**config.mk**
```make
export PLATFORM = ihp-sg13g2
export DESIGN_NAME = hawkes_thin
export DESIGN_NICKNAME = d
export VERILOG_FILES = /design/src/rtl/hawkes_thin.sv
export SDC_FILE = /design/constraint.sdc
export NUM_CORES = 1
export LEC_CHECK = 0
export ABC_CLOCK_PERIOD_IN_PS = 7600
export BUFFER_PORTS_ARGS = -buffer_cell sg13g2_buf_2
export CORE_ASPECT_RATIO = 0.6
export CORE_UTILIZATION = 63
export CTS_CLUSTER_SIZE = 4
export DETAILED_ROUTE_END_ITERATION = 12
export MAX_ROUTING_LAYER = Metal4
export PLACE_DENSITY_LB_ADDON = 0.1
export SLEW_MARGIN = 5
export SYNTH_ARGS = -nofsm -noshare
export SYNTH_HDL_FRONTEND = slang
export SYNTH_SLANG_ARGS = --single-unit
```
**constraint.sdc**
```tcl
create_clock -name clk -period 7.6 [get_ports clk]
set_input_delay 0.76 -clock clk [delete_from_list [all_inputs] [get_ports clk]]
set_output_delay 0.76 -clock clk [all_outputs]
set_load 0.05 [all_outputs]
```
**src/rtl/hawkes_thin.sv**
```systemverilog
// Ogata thinning stage: draws a uniform variate from a Galois LFSR, scales it
// by the dominating bound and accepts/rejects the candidate event, selecting
// the event dimension from the cumulative intensities on accept.
module hawkes_thin #(
   parameter int          W    = 9,
   parameter logic [15:0] SEED = 16'hACE1,
   parameter int          CW   = 16
) (
   input  logic          clk,
   input  logic          rst_n,
   input  logic          start,
   input  logic [W-1:0]  lam1,
   input  logic [W-1:0]  lam2,
   input  logic [W-1:0]  lam3,
   input  logic [W-1:0]  lam4,
   input  logic [W-1:0]  lambda_bar,
   output logic          busy,
   output logic          done,
   output logic          accept,
   output logic [1:0]    k,
   output logic          bound_err,
   output logic [CW-1:0] ev_count
);

   typedef enum logic [2:0] {IDLE, DRAW, SUM, SCALE, DECIDE} state_t;

   state_t          state_q, state_d;
   logic [15:0]     lfsr_q;
   logic [W-1:0]    lam1_q, lam2_q, lam3_q, lam4_q, lb_q;
   logic [7:0]      u_q;
   logic [W+1:0]    c1_q, c2_q, c3_q, tot_q;
   logic [W-1:0]    thr_q;
   logic            accept_q, berr_q, done_q;
   logic [1:0]      k_q;
   logic [CW-1:0]   cnt_q;

   logic [15:0]     lfsr_nxt;
   logic [W+1:0]    c1_w, c2_w, c3_w, c4_w, thr_ext;
   logic [W+7:0]    prod_w;
   logic            acc_w;
   logic [1:0]      k_w;

   // Next-state logic; start is only looked at while idle so it never queues
   always_comb begin
      state_d = state_q;
      case (state_q)
         IDLE:    if (start) state_d = DRAW;
         DRAW:    state_d = SUM;
         SUM:     state_d = SCALE;
         SCALE:   state_d = DECIDE;
         DECIDE:  state_d = IDLE;
         default: state_d = IDLE;
      endcase
   end

   // Datapath arithmetic: LFSR step, cumulative sums, scaled threshold, decision
   always_comb begin
      lfsr_nxt = lfsr_q[0] ? ((lfsr_q >> 1) ^ 16'hB400) : (lfsr_q >> 1);
      c1_w     = {2'b00, lam1_q};
      c2_w     = c1_w + {2'b00, lam2_q};
      c3_w     = c2_w + {2'b00, lam3_q};
      c4_w     = c3_w + {2'b00, lam4_q};
      prod_w   = {{W{1'b0}}, u_q} * {8'b0, lb_q};
      thr_ext  = {2'b00, thr_q};
      acc_w    = thr_ext < tot_q;
      // First cumulative sum strictly above thr; equality falls through
      k_w      = 2'd0;
      if (acc_w) begin
         if      (c1_q > thr_ext) k_w = 2'd0;
         else if (c2_q > thr_ext) k_w = 2'd1;
         else if (c3_q > thr_ext) k_w = 2'd2;
         else                     k_w = 2'd3;
      end
   end

   // State register
   always_ff @(posedge clk or negedge rst_n) begin
      if (!rst_n) state_q <= IDLE;
      else        state_q <= state_d;
   end

   // Per-state datapath registers and held decision outputs
   always_ff @(posedge clk or negedge rst_n) begin
      if (!rst_n) begin
         lfsr_q   <= SEED;
         lam1_q   <= '0;
         lam2_q   <= '0;
         lam3_q   <= '0;
         lam4_q   <= '0;
         lb_q     <= '0;
         u_q      <= '0;
         c1_q     <= '0;
         c2_q     <= '0;
         c3_q     <= '0;
         tot_q    <= '0;
         thr_q    <= '0;
         accept_q <= 1'b0;
         k_q      <= 2'd0;
         berr_q   <= 1'b0;
         cnt_q    <= '0;
         done_q   <= 1'b0;
      end else begin
         done_q <= 1'b0;
         case (state_q)
            IDLE: if (start) begin
               lam1_q <= lam1;
               lam2_q <= lam2;
               lam3_q <= lam3;
               lam4_q <= lam4;
               lb_q   <= lambda_bar;
            end
            DRAW: lfsr_q <= lfsr_nxt;
            SUM: begin
               u_q   <= lfsr_q[7:0];
               c1_q  <= c1_w;
               c2_q  <= c2_w;
               c3_q  <= c3_w;
               tot_q <= c4_w;
            end
            SCALE: thr_q <= prod_w[W+7:8];
            DECIDE: begin
               accept_q <= acc_w;
               k_q      <= k_w;
               berr_q   <= tot_q > {2'b00, lb_q};
               if (acc_w && (cnt_q != '1)) cnt_q <= cnt_q + CW'(1);
               done_q   <= 1'b1;
            end
            default: ;
         endcase
      end
   end

   assign busy      = (state_q != IDLE);
   assign done      = done_q;
   assign accept    = accept_q;
   assign k         = k_q;
   assign bound_err = berr_q;
   assign ev_count  = cnt_q;

endmodule

```
==> results of run 1 <==
## per-stage QoR
step | hold slack [ns] | utilization
2_1_floorplan | 0.2574 | -
3_3_place_gp | 0.2718 | 0.6732
3_5_place_dp | 0.2686 | 0.6732
4_1_cts | 0.2799 | 0.7323
5_1_grt | 0.3008 | 0.7323
6_report | 0.2794 | 0.7323
## registers in the layout, summed over array words and instances (netlist names), 8 cells and up
register / count
lam4_q: 9
lam2_q: 9
ev_count: 16
lfsr_q: 16
thr_q: 9
c3_q: 11
lam3_q: 9
tot_q: 11
lam1_q: 9
c1_q: 9
c2_q: 10
u_q: 8
lb_q: 9
## final cells by class
class                   count  share of cell area
clock buffers              49             0.07657
clock inverters            15            0.004156
inverters                  52             0.01441
multi-input cells         888              0.4876
flip-flops and latches    143              0.3566
repair buffers            147             0.06068
## synth_stat cells
library cell | number | area (um^2)
nor2b_1 | 23 | 208.7
nor4_1 | 3 | 32.66
xor2_1 | 41 | 595.1
and4_1 | 6 | 87.09
buf_4 | 7 | 101.6
nand4_1 | 10 | 108.9
nand2_1 | 167 | 1212
mux2_1 | 82 | 1488
a21oi_1 | 61 | 553.4
a21o_1 | 15 | 190.5
and3_1 | 7 | 88.91
inv_1 | 52 | 283.0
buf_8 | 4 | 94.35
or3_1 | 4 | 50.80
nand2b_1 | 24 | 217.7
nor3_1 | 14 | 127.0
nand2_2 | 4 | 43.55
nand3_1 | 17 | 154.2
xnor2_1 | 118 | 1713
o21ai_1 | 118 | 1070
a22oi_1 | 23 | 249.5
dfrbpq_1 | 143 | 7005
and2_1 | 35 | 317.5
buf_2 | 11 | 99.79
nor2_1 | 64 | 464.5
a221oi_1 | 18 | 261.3
or2_1 | 25 | 226.8
nand3b_1 | 8 | 101.6
or4_1 | 1 | 14.52
buf_1 | 54 | 391.9
## worst paths after layout
| kind | from | endpoint | slack, ns | cells past startpoint |
|---|---|---|---|---|
| max | lb_q[2] | thr_q[7] | 4.47 | 17 |
| min | lfsr_q[12] | lfsr_q[11] | 0.28 | 1 |
| max reg2reg | lb_q[2] | thr_q[7] | 4.47 | 17 |
| min reg2reg | lfsr_q[12] | lfsr_q[11] | 0.28 | 1 |
| max in group asynchronous | rst_n | c1_q[0] | 5.65 | 7 |
| min in group asynchronous | rst_n | lfsr_q[14] | 0.60 | 1 |
## routing by layer
metal   vias up  track usage
Metal3      134       0.1795
Metal4        0            0
Metal2     3579       0.2279
Metal1     4261            -
Metal5        -            -
## cell families after synthesis
family | Yosys count | synth area share
flip-flops | 143 | 0.3991
buffers and inverters | 128 | 0.05530
multiplexers | 82 | 0.08476
AO/OA/AOI/OAI | 235 | 0.1325
AND/OR/NAND/NOR | 412 | 0.1969
XOR/XNOR | 159 | 0.1315
## worst max-delay path, delay by kind of cell, from the launching register on
kind / cells / cell delay, ns
xor+xnor: 6 / 0.97
flops: 1 / 0.25
buf+inv: 2 / 0.40
compound gates: 6 / 0.96
simple gates: 3 / 0.44
==> impl_metrics.csv, run 1 <==
group,metric,value,unit
global_route,grt_antenna_before_repair,0,
finish,multi_input_area,9578,um^2
timing,min_period_over_period,0.4114,
timing,setup_viol,0,
timing,drv_fanout,1,
outcome,status,"complete, but fails checks",
logic_synthesis,syn_area_per_cell,15.15,um^2
placement,placed_cell_area,18060,um^2
job,drv_cap,0,
logic_synthesis,synth-seq-cells,143,
timing,finalWorstSetupSlack,4.474,ns
logic_synthesis,syn-num-nets,1207,
clock_network,htreeDepth,5,
finish,nets,1329,
critical_path,crit_path_start_kind,"flop",
critical_path,critPathKind,"reg -> reg",
placement,place_ws,4.528,ns
logic_synthesis,synth_area,17550,um^2
clock_network,cts_hold_buf,0,
global_route,grt_max_degree,17,
clock_network,cts_tree,"done",
floorplanning,fp.dieW,250.5,um
global_route,track_usage,0.1397,
routing,antenna_left,0,
floorplanning,rows,33,
critical_path,crit_top_cell,"xnor2_1",
finish,final_cells,1294,
timing,finClkSkew,0.01416,ns
global_route,grt_overflow,0,
placement,dp_hpwl,23660,um
placement,numPortBuffers,69,
logic_synthesis,ys_warn_count,1,
floorplanning,core_region_area,26820,um^2
timing,final-max-slew-violation-count,0,
finish,layout_common_cells,"nand2_1, dfrbpq_1, o21ai_1, xnor2_1, mux2_1",
worst_hold_path,hp-class,"reg -> reg",
outcome,violations,"fanout limit",
routing,wl_metal2,15290,um
finish,drive_gt1_frac,0.09428,
critical_path,path_cells,"buf_1, buf_1, nand2_1, xnor2_1, xnor2_1, o21ai_1, xnor2_1, xnor2_1, xnor2_1, and2_1, o21ai_1, o21ai_1, a221oi_1, nand2_2, o21ai_1, xnor2_1, o21ai_1",
clock_network,cts.path.max_buffers,3,
clock_network,cts_root_buf,"buf_8",
logic_synthesis,synth_seq_area_share,0.3991,
critical_path,crit_arrival,3.36,ns
routing,drt-total-wl,31020,um
finish,regArea,7005,um^2
placement,place.gp.congestion,0.5914,
finish,postLayoutCellArea,19640,um^2
floorplanning,tap_cells,0,
timing,finalHoldViolCount,0,
clock_network,ctsResizeCount,0,
routing,top_layer,"Metal4",
critical_path,critPathMaxStageDelay,0.28,ns
floorplanning,die_y,164.3,um
timing,clock.fmax,0.3199,GHz
critical_path,critPathCaptureType,"flop",
clock_network,clk_latency,0.37,ns
routing,viasPerCell,6.162,
routing,num_vias,7974,
routing,dr_wl_metal4,604,um
floorplanning,die_area,41160,um^2
critical_path,required,7.83,ns
routing,routedWlPerCell,23.97,um
routing,drt_iter0_markers,338,
clock_network,path_clk_slew,0.03,ns
timing,worstMarginPinSlew,0.3741,ns
timing,rsz0062_at_grt,"false",
floorplanning,initial_core_util,0.6544,
finish,fill_cells,1212,
routing,first_pass_iters,5,
finish,final_common_cell,"nand2_1",
routing,dr_wl_metal3,15120,um
global_route,grt_pass1_wl,50080,um
critical_path,cp_max_fo,8,
finish,syn2layout_area_growth,11.91,%
timing,tns,0,ns
global_route,grt_pass1_vias,8321,
clock_network,cts.sinks,143,
logic_synthesis,synthCells,1159,
timing,fin_crit,3.126,ns
logic_synthesis,synth_cell_type_count,30,
critical_path,cp_slowest_cell,"a221oi_1",
floorplanning,ios,70,
clock_network,cts_setup_buffers,0,
placement,dp_cells,1230,
timing,slew_headroom,0.8508,
clock_network,cts_buffers,49,
routing,drc,0,
finish,diodes,0,
Power of run 1 is left out: the tool's default activity adds up to more than one toggle a clock period on the data nets, which glitch-free logic cannot reach.
==> run 2, diff against run 1 <==
ABC_CLOCK_PERIOD_IN_PS = 3100   (was 7600)
CORE_UTILIZATION = 62   (was 63)
clock period = 3.1 ns   (was 7.6 ns; I/O delays follow)
==> impl_metrics.csv, run 2 (synthesis gave the netlist of run 1 again) <==
group,metric,value,unit
routing,first_pass_iters,4,
critical_path,critPathKind,"reg -> reg",
floorplanning,fp.dieW,252.2,um
routing,dr_wl_metal4,637,um
clock_network,cts_hold_buf,0,
routing,drt_iter0_markers,306,
finish,drive_gt1_frac,0.09871,
worst_hold_path,hp-class,"in -> reg",
clock_network,cts.path.max_buffers,3,
timing,setup_viol,0,
critical_path,cp_max_fo,8,
critical_path,crit_path_start_kind,"flop",
routing,drt-total-wl,30740,um
clock_network,clk_latency,0.37,ns
finish,final_cells,1317,
outcome,violations,"fanout limit",
finish,nets,1352,
finish,layout_common_cells,"nand2_1, dfrbpq_1, o21ai_1, xnor2_1, buf_1",
routing,antenna_left,0,
finish,final_common_cell,"nand2_1",
placement,dp_hpwl,23590,um
critical_path,path_cells,"buf_8, nand2_2, xor2_1, xor2_1, xnor2_1, xnor2_1, xor2_1, or2_1, a221oi_1, nand3b_1, and4_1, nor4_1, a221oi_1, buf_2, nand2_2, nand2_1, a221oi_1, o21ai_1",
critical_path,required,3.34,ns
routing,top_layer,"Metal4",
timing,final-max-slew-violation-count,0,
critical_path,crit_arrival,3.12,ns
timing,min_period_over_period,0.9297,
clock_network,cts_tree,"done",
placement,numPortBuffers,69,
job,drv_cap,0,
clock_network,cts_root_buf,"buf_8",
floorplanning,initial_core_util,0.6296,
global_route,grt_overflow,0,
timing,clock.fmax,0.3470,GHz
global_route,grt_max_degree,17,
floorplanning,rows,34,
routing,viasPerCell,6.115,
floorplanning,core_region_area,27880,um^2
critical_path,cp_slowest_cell,"dfrbpq_1",
global_route,grt_pass1_vias,8442,
critical_path,critPathCaptureType,"flop",
timing,fin_crit,2.882,ns
timing,worstMarginPinSlew,0.6471,ns
critical_path,critPathMaxStageDelay,0.27,ns
routing,num_vias,8053,
clock_network,path_clk_slew,0.03,ns
placement,place.gp.congestion,0.5942,
floorplanning,ios,70,
outcome,status,"complete, but fails checks",
finish,final_util,0.7119,
finish,diodes,0,
placement,dp_cells,1239,
clock_network,cts_buffers,49,
timing,finClkSkew,0.01268,ns
timing,drv_fanout,1,
global_route,track_usage,0.1377,
finish,syn2layout_area_growth,13.07,%
floorplanning,die_y,165.3,um
clock_network,cts.sinks,143,
timing,finalHoldViolCount,0,
routing,wl_metal2,15150,um
global_route,grt_pass1_wl,50340,um
global_route,grt_antenna_before_repair,0,
floorplanning,tap_cells,0,
clock_network,htreeDepth,5,
timing,slew_headroom,0.7419,
critical_path,cp_num_buf_inv,2,
finish,fill_cells,1305,
routing,drc,0,
routing,dr_wl_metal3,14960,um
critical_path,cpLargestDelayFamily,"XOR/XNOR gates",
routing,routedWlPerCell,23.34,um
floorplanning,die_area,41700,um^2
[run 2: cell types whose count changed in the layout (fill, tap and decap cells not counted)]
| cell | before | now |
|---|---|---|
| a21oi_1 | 61 | 60 |
| a21oi_2 | 0 | 1 |
| buf_2 | 69 | 74 |
| buf_1 | 78 | 94 |
| buf_4 | 0 | 1 |
| buf_8 | 33 | 34 |
[run 2: routing by layer]
| layer | track usage | vias to the layer above |
|---|---|---|
| Metal4 | 0.0005463 | 0 |
| Metal3 | 0.1727 | 128 |
| Metal2 | 0.2274 | 3632 |
| Metal1 | - | 4293 |
| Metal5 | - | - |
[run 2: metrics by stage]
step	hold WS [ns]	area, um^2	setup slack [ns]	setup TNS (ns)
after floorplan	0.2574	17550	0.6417	0
after global placement	0.2602	18150	0.2901	0
after detailed placement	0.2635	18150	0.1548	0
after CTS	0.09702	19730	0.1462	0
after global routing	0.09622	19850	-0.04804	-0.07885
final	0.1300	19850	0.2179	0
[run 2: worst min-delay path, delay by kind of cell]
kind,cells,cell delay (ns)
buffers and inverters,1,0.06
and+or+nand+nor,2,0.08
[run 2: repair_timing]
| action | CTS | global route |
|---|---|---|
| endpoints found under the setup margin | 0 | 5 |
| gates resized for setup | 0 | 2 |
| setup buffers | 0 | 14 |
[run 2: path summary, 6_finish.rpt]
kind	slack [ns]	end	start	cells past startpoint
worst min register to register	0.27	lfsr_q[7]	lfsr_q[8]	1
max in group asynchronous	1.97	lam4_q[0]	rst_n	5
worst max register to register	0.22	thr_q[8]	u_q[4]	18
worst min-delay path	0.13	state_q[0]	start	3
min in group asynchronous	0.21	ev_count[1]	rst_n	1
worst max-delay path	0.22	thr_q[8]	u_q[4]	18
[run 2: layout make-up]
cell class | instances | area, um^2 | area share
timing repair buffer | 170 | 1392 | 0.07011
clock inverter | 15 | 81.65 | 0.004113
multi-input combinational | 888 | 9584 | 0.4828
inverter | 52 | 283.0 | 0.01426
sequential | 143 | 7005 | 0.3529
clock buffer | 49 | 1504 | 0.07578
Power of run 2 is left out for the same reason.
